**src/rtl/temp_bcd_frontend.sv**
```systemverilog
// Temperature monitor front end: signed sample in, delta from previous sample,
// both magnitudes converted to 3-digit BCD with a sequential double-dabble.
module temp_bcd_frontend #(
    parameter int WIDTH     = 10,
    parameter int EN_CYCLES = 4
) (
    input  logic             clk,
    input  logic             rst_n,
    input  logic             sample_valid,
    input  logic [WIDTH-1:0] sample,
    output logic             sample_ready,
    output logic [3:0]       temp_value_ones,
    output logic [3:0]       temp_value_tens,
    output logic [3:0]       temp_value_huns,
    output logic             temp_value_sign,
    output logic [3:0]       temp_delta_ones,
    output logic [3:0]       temp_delta_tens,
    output logic [3:0]       temp_delta_huns,
    output logic             temp_delta_sign,
    output logic             en
);

    localparam int         BW      = WIDTH + 1;
    localparam logic [3:0] STEPS   = 4'(BW);
    localparam logic [3:0] EN_LAST = 4'(EN_CYCLES - 1);

    typedef enum logic [1:0] {
        IDLE = 2'd0,
        CONV = 2'd1,
        HOLD = 2'd2
    } state_t;

    state_t           state_q, state_d;
    logic [3:0]       cnt_q, cnt_d;
    logic [WIDTH-1:0] prev_q, prev_d;
    logic             have_prev_q, have_prev_d;
    logic [BW-1:0]    vbin_q, vbin_d;
    logic [BW-1:0]    dbin_q, dbin_d;
    logic [11:0]      vbcd_q, vbcd_d;
    logic [11:0]      dbcd_q, dbcd_d;
    logic             vsign_q, vsign_d;
    logic             dsign_q, dsign_d;
    logic [11:0]      vout_q, vout_d;
    logic [11:0]      dout_q, dout_d;
    logic             vsout_q, vsout_d;
    logic             dsout_q, dsout_d;

    logic signed [BW-1:0] delta;
    logic [BW-1:0]        draw;
    logic [WIDTH-1:0]     vabs;
    logic [BW-1:0]        dabs;
    logic [BW-1:0]        vmag;
    logic [BW-1:0]        dmag;
    logic [11:0]          vadj;
    logic [11:0]          dadj;

    function automatic logic [BW-1:0] sat999(input logic [BW-1:0] m);
        if (32'(m) > 32'd999) begin
            return BW'(10'd999);
        end
        return m;
    endfunction

    // Add-3 correction applied to every digit before the shift.
    function automatic logic [11:0] dd_adj(input logic [11:0] b);
        logic [11:0] r;
        r = b;
        for (int i = 0; i < 3; i++) begin
            if (r[4*i +: 4] >= 4'd5) begin
                r[4*i +: 4] = r[4*i +: 4] + 4'd3;
            end
        end
        return r;
    endfunction

    always_comb begin
        delta = '0;
        if (have_prev_q) begin
            delta = $signed({sample[WIDTH-1], sample})
                  - $signed({prev_q[WIDTH-1], prev_q});
        end
        draw = delta;
        vabs = sample[WIDTH-1] ? (~sample + 1'b1) : sample;
        dabs = draw[BW-1] ? (~draw + 1'b1) : draw;
        vmag = sat999({1'b0, vabs});
        dmag = sat999(dabs);
        vadj = dd_adj(vbcd_q);
        dadj = dd_adj(dbcd_q);
    end

    always_ff @(posedge clk) begin
        if (!rst_n) begin
            state_q <= IDLE;
        end else begin
            state_q <= state_d;
        end
    end

    always_comb begin
        state_d = state_q;
        unique case (state_q)
            IDLE: if (sample_valid) state_d = CONV;
            CONV: if (cnt_q == STEPS) state_d = HOLD;
            HOLD: if (cnt_q == EN_LAST) state_d = IDLE;
            default: state_d = IDLE;
        endcase
    end

    always_comb begin
        cnt_d       = cnt_q;
        prev_d      = prev_q;
        have_prev_d = have_prev_q;
        vbin_d      = vbin_q;
        dbin_d      = dbin_q;
        vbcd_d      = vbcd_q;
        dbcd_d      = dbcd_q;
        vsign_d     = vsign_q;
        dsign_d     = dsign_q;
        vout_d      = vout_q;
        dout_d      = dout_q;
        vsout_d     = vsout_q;
        dsout_d     = dsout_q;
        unique case (state_q)
            IDLE: begin
                if (sample_valid) begin
                    prev_d      = sample;
                    have_prev_d = 1'b1;
                    vbin_d      = vmag;
                    dbin_d      = dmag;
                    vbcd_d      = '0;
                    dbcd_d      = '0;
                    vsign_d     = sample[WIDTH-1];
                    dsign_d     = draw[BW-1];
                    cnt_d       = '0;
                end
            end
            CONV: begin
                if (cnt_q == STEPS) begin
                    vout_d  = vbcd_q;
                    dout_d  = dbcd_q;
                    vsout_d = vsign_q;
                    dsout_d = dsign_q;
                    cnt_d   = '0;
                end else begin
                    vbcd_d = {vadj[10:0], vbin_q[BW-1]};
                    dbcd_d = {dadj[10:0], dbin_q[BW-1]};
                    vbin_d = {vbin_q[BW-2:0], 1'b0};
                    dbin_d = {dbin_q[BW-2:0], 1'b0};
                    cnt_d  = cnt_q + 4'd1;
                end
            end
            HOLD: cnt_d = cnt_q + 4'd1;
            default: cnt_d = '0;
        endcase
    end

    always_ff @(posedge clk) begin
        if (!rst_n) begin
            cnt_q       <= '0;
            prev_q      <= '0;
            have_prev_q <= 1'b0;
            vbin_q      <= '0;
            dbin_q      <= '0;
            vbcd_q      <= '0;
            dbcd_q      <= '0;
            vsign_q     <= 1'b0;
            dsign_q     <= 1'b0;
            vout_q      <= '0;
            dout_q      <= '0;
            vsout_q     <= 1'b0;
            dsout_q     <= 1'b0;
        end else begin
            cnt_q       <= cnt_d;
            prev_q      <= prev_d;
            have_prev_q <= have_prev_d;
            vbin_q      <= vbin_d;
            dbin_q      <= dbin_d;
            vbcd_q      <= vbcd_d;
            dbcd_q      <= dbcd_d;
            vsign_q     <= vsign_d;
            dsign_q     <= dsign_d;
            vout_q      <= vout_d;
            dout_q      <= dout_d;
            vsout_q     <= vsout_d;
            dsout_q     <= dsout_d;
        end
    end

    always_comb begin
        sample_ready    = (state_q == IDLE);
        en              = (state_q == HOLD);
        temp_value_huns = vout_q[11:8];
        temp_value_tens = vout_q[7:4];
        temp_value_ones = vout_q[3:0];
        temp_value_sign = vsout_q;
        temp_delta_huns = dout_q[11:8];
        temp_delta_tens = dout_q[7:4];
        temp_delta_ones = dout_q[3:0];
        temp_delta_sign = dsout_q;
    end

endmodule

```
**config.mk**
```make
export PLATFORM = asap7
export DESIGN_NAME = temp_bcd_frontend
export DESIGN_NICKNAME = d
export VERILOG_FILES = /design/src/rtl/temp_bcd_frontend.sv
export SDC_FILE = /design/constraint.sdc
export NUM_CORES = 1
export LEC_CHECK = 0
export ABC_AREA = 1
export BUFFER_PORTS_ARGS = -buffer_cell BUFx2_ASAP7_75t_R
export CORE_ASPECT_RATIO = 0.75
export CORE_MARGIN = 2
export CORE_UTILIZATION = 47
export CORNER = BC
export DETAILED_ROUTE_END_ITERATION = 8
export PLACE_DENSITY_LB_ADDON = 0.2
export SLEW_MARGIN = 0
export SYNTH_ARGS = -nofsm -noshare
export SYNTH_HDL_FRONTEND = slang
export SYNTH_SLANG_ARGS = --single-unit
```
**constraint.sdc**
```tcl
# times in ps, capacitances in fF
create_clock -name clk -period 400 [get_ports clk]
set_clock_uncertainty 5 [all_clocks]
set_input_delay 40 -clock clk [delete_from_list [all_inputs] [get_ports clk]]
set_output_delay 40 -clock clk [all_outputs]
set_load 10 [all_outputs]
```
Yosys cells after proc, flatten, opt, wreduce, memory -nomap -nowiden --
Cells that the tools add are included.
Storage, ports and cells: bits of input ports 13, bits in registers 91, output and inout port bits 28, word-level logic and storage cells 81
Cells by class: add/subtract/negate cells 10, magnitude comparators 8, bitwise operators 2, eq/ne operators 8, multiplexer cells 33, reductions and logical operators 6
Operators with widths (number):
- $mux 11 | 10
- $pmux 12 s2 | 2
- $pmux 11 s2 | 2
- $mux 12 | 3
- $ge 4x3->1 const B | 6
- $mux 4 | 6
- $add 4x2->4 const B | 4
- $pmux 4 s3 | 1
- $add 11x1->11 const B | 1
- $gt 11x10->1 const B | 1
- $not 11->11 | 1
- $sub 10x10->11 | 1
- $add 10x1->10 const B | 1
- $gt 10x10->1 const B | 1
- $mux 10 | 1
- $not 10->10 | 1
- $add 3x2->3 const B | 2
- $mux 2 | 3
- $mux 3 | 2
- $ne 2x2->1 const B | 3
- $pmux 2 s3 | 1
- $reduce_and 3->1 | 2
- $add 4x1->4 const B | 1
- $eq 4x2->1 const B | 1
- 8 further kinds | 10

Depth between registers and ports, before layout --
Gate-level depths: netlist of run 1.
depth after elaboration 10, depth in mapped cells 19, depth with buffers taken out 17

Worst setup path before layout of run 1 --
OpenSTA, ideal clock, no wires.
path type input -> register, start point input port sample[1], end point register dbin_q[3], stages on the path 19, setup slack 80.5 ps, arrival time 300.7 ps, path buffers 2, library setup time 13.8 ps, required time 381.2 ps, path through BUFx4f INVx1 FAx1 BUFx2 INVx1 NOR2x1 OAI21x1 INVx1 OAI21x1 NOR2x1 NAND2x1 NAND3x1 NAND2x1 NOR2x1 INVx1 NOR2x1 AOI21x1 NAND2x1 AOI21x1
Between the ends: word-level cells in the longest chain between the ends 10
Ends and longest elaborated chain:
- start, declared | RTL line 10 | input logic [WIDTH-1:0] sample,
- $sub 10x10->11 * | RTL line 80 | - $signed({prev_q[WIDTH-1], prev_q});
- $mux 11 * | RTL line 78 | if (have_prev_q) begin
- $not 11->11 | RTL line 84 | dabs = draw[BW-1] ? (~draw + 1'b1) : draw;
- $add 11x1->11 | RTL line 84
- $mux 11 * | RTL line 84
- $gt 11x10->1 | RTL line 58 | if (32'(m) > 32'd999) begin
- $mux 1 | RTL line 58
- $mux 11 * | RTL line 61 | return m;
- $mux 11 * | RTL line 125 | if (sample_valid) begin
- $pmux 11 s2 * | RTL line 123 | unique case (state_q)
- end signal, assigned | RTL line 177 | dbin_q <= dbin_d;
- end, declared | RTL line 38 | logic [BW-1:0] dbin_q, dbin_d;
Every way passes the cells marked *; elsewhere a longest branch is shown, timed or not. The select of a mux whose other input is x is not followed. A chain may end at the register's enable or synchronous reset.

Final worst setup path of run 1 --
start point register prev_q[1], end point register dbin_q[2]
Between the ends: word-level cells in the longest chain between the ends 10
Ends and longest elaborated chain:
- start, declared | RTL line 35 | logic [WIDTH-1:0] prev_q, prev_d;
- start signal, assigned | RTL line 174 | prev_q <= prev_d;
- $sub 10x10->11 * | RTL line 80
- $mux 11 * | RTL line 78
- $not 11->11 | RTL line 84
- $add 11x1->11 | RTL line 84
- $mux 11 * | RTL line 84
- $gt 11x10->1 | RTL line 58
- $mux 1 | RTL line 58
- $mux 11 * | RTL line 61
- $mux 11 * | RTL line 125
- $pmux 11 s2 * | RTL line 123
Marks and branches as above.

==> impl_metrics.yaml, run 1 <==
run_status:
  status: "finished clean"
sta:
  setup_viol: 0
  final_max_slew_viol_count: 0
  tns_ps: 0
  fin_ws_ps: 52.3
  slew_headroom_pct: 60.6
  min_period_ps: 348
  tightest_slew_ps: 126
  rsz0062_at_grt: "false"
  fin_crit_sh_pct: 86.9
  final_hold_viol_count: 0
  timing.hold.ws_ps: 6.74
  fmax_ghz: 2.88
yosys:
  ys.flop_type: "DFFHQNx1"
  yosysSeqAreaShare_pct: 31.7
  ys_types: 36
  synth-seq-cells: 90
  ys_warn_count: 1
  synth.net_count: 715
  avgSynthCellArea_um2: 0.118
  synth.cell_area_um2: 82.7
  async_reset_ff_share_pct: 0
  netlist_instances: 701
setup_path:
  reg2regPathDepth: 14
  rr_endpoint: "dbin_q[2]"
  crit_arrival_ps: 379
  reg2reg_slack_ps: 52
  crit_path_start_kind: "flip-flop"
  worst_ep_required_time_ps: 431
  critical_path_class: "flip-flop to flip-flop"
  r2r-start: "prev_q[1]"
  endpoint_kind: "flip-flop"
  critPathMaxFanout: 6
cells_and_area:
  nets: 737
  syn_to_final_growth_pct: 5.22
  final_cell_mix: "124 x INVx1, 90 x DFFHQNx1, 86 x NAND2x1"
  antenna_cells: 0
  stdcell_count: 809
  drive_above_1_share_pct: 30.0
  nFillCells: 928
  layout_commonest_cell: "INVx1"
run:
  drv_cap: 0
pwr:
  powerDensity_nw_per_um2: 9280
  p_leak_nw: 56.3
  vdd_ir_drop_max_v: 0.00329
  total_power_mw: 0.807
routing:
  avgRoutedWirePerCell_um: 1.87
  route.vias.total: 5582
  routed_wl_um: 1510
  drc: 0
  first_pass_iters: 3
  via_per_inst: 6.90
  drtAntennaViolNets: 0
  drt_iter0_markers: 140
global_route:
  grtUsageTotal_pct: 6.20
  overflow: 0
  grt_pass1_vias: 5198
  grt_pass1_wl_um: 2480
  grt_max_degree: 54
min_path:
  hp-class: "primary input to flip-flop"
  min_from: "sample[4]"
  min_to: "prev_q[4]"
  hold_depth: 2
floorplan:
  core-area_um2: 169
  start_util_pct: 49.0
  ioPinCount: 41
  num_rows: 41
  die_w_um: 19.3
  die-area_um2: 299
  die_y_um: 15.5
clock_network:
  cts_made_buffers: 9
  cts_resized: 0
  h-tree-depth: 3
  cts_tree: "built"
  ctsHoldBuffers: 0
  max-clock-path-buffers: 2
  cts_setup_buffers: 0
  insertion_delay_ps: 49
  clock-sinks: 90
  clockRootBuffer: "BUFx4"
  cts.clk_slew.worst_paths_ps: 21
place:
  io_buffers: 40
  dpl.cell_count: 794
  globalplace.congestion: 0.573
  place_worst_setup_slack_ps: 46.1
  hpwl_um: 1110
-- worst max-delay path by stage --
stage | from | endpoint | slack [ps] | cells after the start
after floorplan | sample[1] | dbin_q[3] | 80 | 19
after global placement | sample[1] | dbin_q[3] | 53 | 17
after detailed placement | sample[1] | dbin_q[3] | 46 | 17
after CTS | prev_q[1] | dbin_q[1] | 53 | 14
after global routing | prev_q[1] | dbin_q[1] | 37 | 14
final | prev_q[1] | dbin_q[2] | 52 | 14
-- logic make-up after synthesis --
family,after synthesis,share of synthesized area [%]
compound gates,222,29.9
simple gates,201,22.5
flops,90,31.7
buf+inv,161,10.6
fa+ha+maj,3,0.564
xor+xnor,24,4.67
-- synthesized netlist by cell type, types with 2 or more instances --
library cell | count | area (um^2)
BUFx2 | 27 | 1.97
AOI211x1 | 4 | 0.700
INVx1 | 124 | 5.42
OAI22x1 | 3 | 0.437
BUFx6f | 8 | 1.17
AOI22x1 | 2 | 0.292
NOR2x1 | 53 | 4.64
OA21x2 | 45 | 4.59
XOR2x2 | 20 | 3.21
NAND3x1 | 5 | 0.802
AO22x1 | 8 | 1.05
OA22x2 | 2 | 0.292
OR3x1 | 2 | 0.175
DFFHQNx1 | 90 | 26.2
OR4x1 | 4 | 0.408
NAND2x2 | 2 | 0.292
AND3x1 | 6 | 0.525
AO21x1 | 38 | 3.32
OAI21x1 | 31 | 3.62
NAND2x1 | 86 | 7.52
MAJx2 | 2 | 0.262
OA211x2 | 39 | 4.55
AOI21x1 | 38 | 4.43
AO32x1 | 11 | 1.28
AND2x2 | 35 | 3.06
NOR2x2 | 4 | 0.583
XNOR2x2 | 3 | 0.481
-- critical path, stage by stage, from the launching register on --
cell and delay, ps:
DFFHQNx1 55, INVx1 21, FAx1 66, OAI21x1 23, OAI21x1 17, AOI21x1 13
NAND2x1 14, NOR2x2 12, NAND2x1 8, OAI21x1 27, XOR2x1 29, NAND3x2 13
OAI21x1 12, NAND2x1 8, AOI21x1 9
-- flip-flops by register name, indices dropped and copies added, names as in the netlist --
register and cells:
dout_q 12, temp_value_sign 1, cnt_q 4, vout_q 12
have_prev_q 1, prev_q 10, vbcd_q 12, temp_delta_sign 1
vbin_q 11, dbcd_q 12, state_q 2, dsign_q 1
dbin_q 11
-- where the power goes --
group	total, mW	switching [mW]	internal, mW
clock network	0.206	0.120	0.0854
registers	0.375	0.0158	0.359
logic	0.227	0.135	0.0920
total	0.807	0.271	0.537
-- routing by layer --
metal / vias to the layer above / wire, um / part of all wire, % / global-route usage [%]
M1: 2314 / - / - / -
M2: 3043 / 683 / 45 / 15.4
M3: 187 / 694 / 46 / 11.5
M4: 38 / 107 / 7.1 / 2.30
M5: 0 / 25 / 1.7 / 1.08
M6: 0 / 0 / 0 / 0
M7: - / 0 / 0 / 0
-- per-stage QoR --
step / instance area, um^2 / utilization, %
after floorplan: 82.7 / -
after detailed placement: 85.4 / 50.6
final: 87.0 / 51.6
after CTS: 87.0 / 51.6
after global routing: 87.0 / 51.6
after global placement: 85.4 / 50.6
-- final cells by class --
type	count	area, um^2	area share (%)
timing repair buffer	48	3.67	4.22
clock inverter	3	0.277	0.318
inverter	124	5.42	6.23
tap	82	2.39	2.75
sequential	90	26.2	30.2
multi-input combinational	450	47.6	54.8
clock buffer	12	1.34	1.54
Note: power is estimated with default switching activity, not from simulation.
==> run 2: changes to the inputs <==
--- a/config.mk
+++ b/config.mk
@@ -7,11 +7,14 @@
 export LEC_CHECK = 0
 export ABC_AREA = 1
 export BUFFER_PORTS_ARGS = -buffer_cell BUFx2_ASAP7_75t_R
+export CELL_PAD_IN_SITES_DETAIL_PLACEMENT = 1
+export CELL_PAD_IN_SITES_GLOBAL_PLACEMENT = 1
 export CORE_ASPECT_RATIO = 0.75
 export CORE_MARGIN = 2
 export CORE_UTILIZATION = 47
 export CORNER = BC
 export DETAILED_ROUTE_END_ITERATION = 8
+export MAX_ROUTING_LAYER = M5
 export PLACE_DENSITY_LB_ADDON = 0.2
 export SLEW_MARGIN = 0
 export SYNTH_ARGS = -nofsm -noshare
==> constraint.sdc (replaced) <==
# times in ps, capacitances in fF
create_clock -name clk -period 390 [get_ports clk]
set_clock_uncertainty 5 [all_clocks]
set_input_delay 39 -clock clk [delete_from_list [all_inputs] [get_ports clk]]
set_output_delay 39 -clock clk [all_outputs]
set_load 10 [all_outputs]
==> run 2 against run 1 <==
Count of clock-buffer cells in the layout grew 1. Sequential share of layout area decreased by 0.29 points. Global-route usage rose by 2.9 points. Clock power increased by 22%. Largest cell class unchanged. Hold slack lost 3.0 ps. Setup slack lost 2.0 ps.
==> impl_metrics.yaml, run 2 (synthesis gave the netlist of run 1 again) <==
run_status:
  status: "finished clean"
setup_path:
  reg2regPathDepth: 14
  cp_common_cell: "OAI21x1"
  worst_ep_required_time_ps: 429
  critical_path_class: "flip-flop to flip-flop"
  rr_endpoint: "dbin_q[0]"
  cp_slowest_stage_delay_ps: 64
  endpoint_kind: "flip-flop"
  critPathMaxFanout: 11
  reg2reg_slack_ps: 50
  cp_cell_sequence: "NAND2x2, NAND2x1, OAI21x1, OAI21x1, NAND2x1, OAI21x1, AOI21x1, OAI21x1, NAND2x1, NOR2x1, OAI21x1, OAI21x1, NAND2x1, AOI21x1"
  cp_slowest_cell: "DFFHQNx1"
  r2r-start: "prev_q[2]"
  crit_path_start_kind: "flip-flop"
  crit_arrival_ps: 379
cells_and_area:
  nFillCells: 1243
  antenna_cells: 0
  syn_to_final_growth_pct: 6.22
  fin_util_pct: 52.1
  final_cell_mix: "124 x INVx1, 90 x DFFHQNx1, 86 x NAND2x1"
  drive_above_1_share_pct: 30.1
  final_area_um2: 87.8
  nets: 737
  layout_commonest_cell: "INVx1"
clock_network:
  max-clock-path-buffers: 2
  clock-sinks: 90
  cts_resized: 0
  cts_setup_buffers: 0
  clockRootBuffer: "BUFx4"
  cts.clk_slew.worst_paths_ps: 23
  ctsHoldBuffers: 0
  insertion_delay_ps: 50
  h-tree-depth: 3
  cts_made_buffers: 9
  cts_tree: "built"
min_path:
  min_to: "prev_q[8]"
  hp-class: "primary input to flip-flop"
  min_from: "sample[8]"
  hold_depth: 2
floorplan:
  ioPinCount: 41
  core-area_um2: 169
  start_util_pct: 49.0
  die_w_um: 19.3
  die-area_um2: 299
  num_rows: 41
  die_y_um: 15.5
sta:
  timing.hold.ws_ps: 3.78
  rsz0062_at_grt: "false"
  setup_viol: 0
  final_hold_viol_count: 0
  fin_crit_sh_pct: 87.1
  slew_headroom_pct: 47.3
  min_period_ps: 340
  final_max_slew_viol_count: 0
  tns_ps: 0
  fmax_ghz: 2.94
  tightest_slew_ps: 169
routing:
  via_per_inst: 7.20
  first_pass_iters: 3
  drt_iter0_markers: 139
  drc: 0
  route.vias.total: 5835
  avgRoutedWirePerCell_um: 2.11
  routed_wl_um: 1710
  drtAntennaViolNets: 0
place:
  place_area_um2: 85.4
  io_buffers: 40
  globalplace.congestion: 0.616
  hpwl_um: 1250
pwr:
  p_leak_nw: 56.7
  vdd_ir_drop_max_v: 0.00272
  total_power_mw: 0.874
  powerDensity_nw_per_um2: 9950
global_route:
  grt_pass1_wl_um: 2760
  grtUsageTotal_pct: 9.13
  grt_max_degree: 71
  overflow: 0
  grt_pass1_vias: 5618
run:
  drv_cap: 0
run 2: cell types whose count changed in the layout (fill, tap and decap cells not counted):
cell	previous run	this run
BUFx2	41	42
CKINVDCx5p33	0	2
BUFx4f	1	0
INVx5	2	0
BUFx24	0	1
run 2: metal layers:
layer,routed length (um),global-route usage [%],vias to the layer above,share of wire (%)
M7,0,-,-,0
M6,0,-,0,0
M5,23,0.998,0,1.3
M4,123,2.78,33,7.2
M3,814,13.6,198,48
M2,744,16.7,3289,44
M1,-,-,2315,-
run 2: where the power goes:
group	internal [mW]	switching, mW
Sequential	0.368	0.0166
Clock	0.119	0.133
Combinational	0.0958	0.141
Total	0.584	0.290
run 2: how the worst max path moves through the flow:
stage | start | to | slack [ps] | cells past startpoint
6_report | prev_q[2] | dbin_q[0] | 50 | 14
5_1_grt | have_prev_q | dbin_q[4] | 33 | 15
4_1_cts | have_prev_q | dbin_q[4] | 49 | 15
3_5_place_dp | sample[2] | dbin_q[0] | 50 | 15
3_3_place_gp | sample[1] | dbin_q[3] | 58 | 18
2_1_floorplan | prev_q[1] | dbin_q[3] | 71 | 19
run 2: area by class of cell:
type                    count  area [um^2]  area share, %
repair buffers             48         3.67           4.18
clock buffers              13         1.74           1.98
multi-input cells         450         47.6           54.2
well taps                  82         2.39           2.72
inverters                 124         5.42           6.18
flip-flops and latches     90         26.2           29.9
clock inverters             3        0.714          0.813
run 2: stage by stage:
stage	setup slack (ps)	std cells
floorplan	70.7	701
global placement	57.9	794
detailed placement	50.1	794
CTS	49.2	810
global route	32.8	810
finish	50.4	810
run 2: worst max-delay path: cells and delay by family (launching register included):
family / cells / cell delay [ps]
flops: 1 / 64
simple gates: 6 / 86
compound gates: 8 / 173
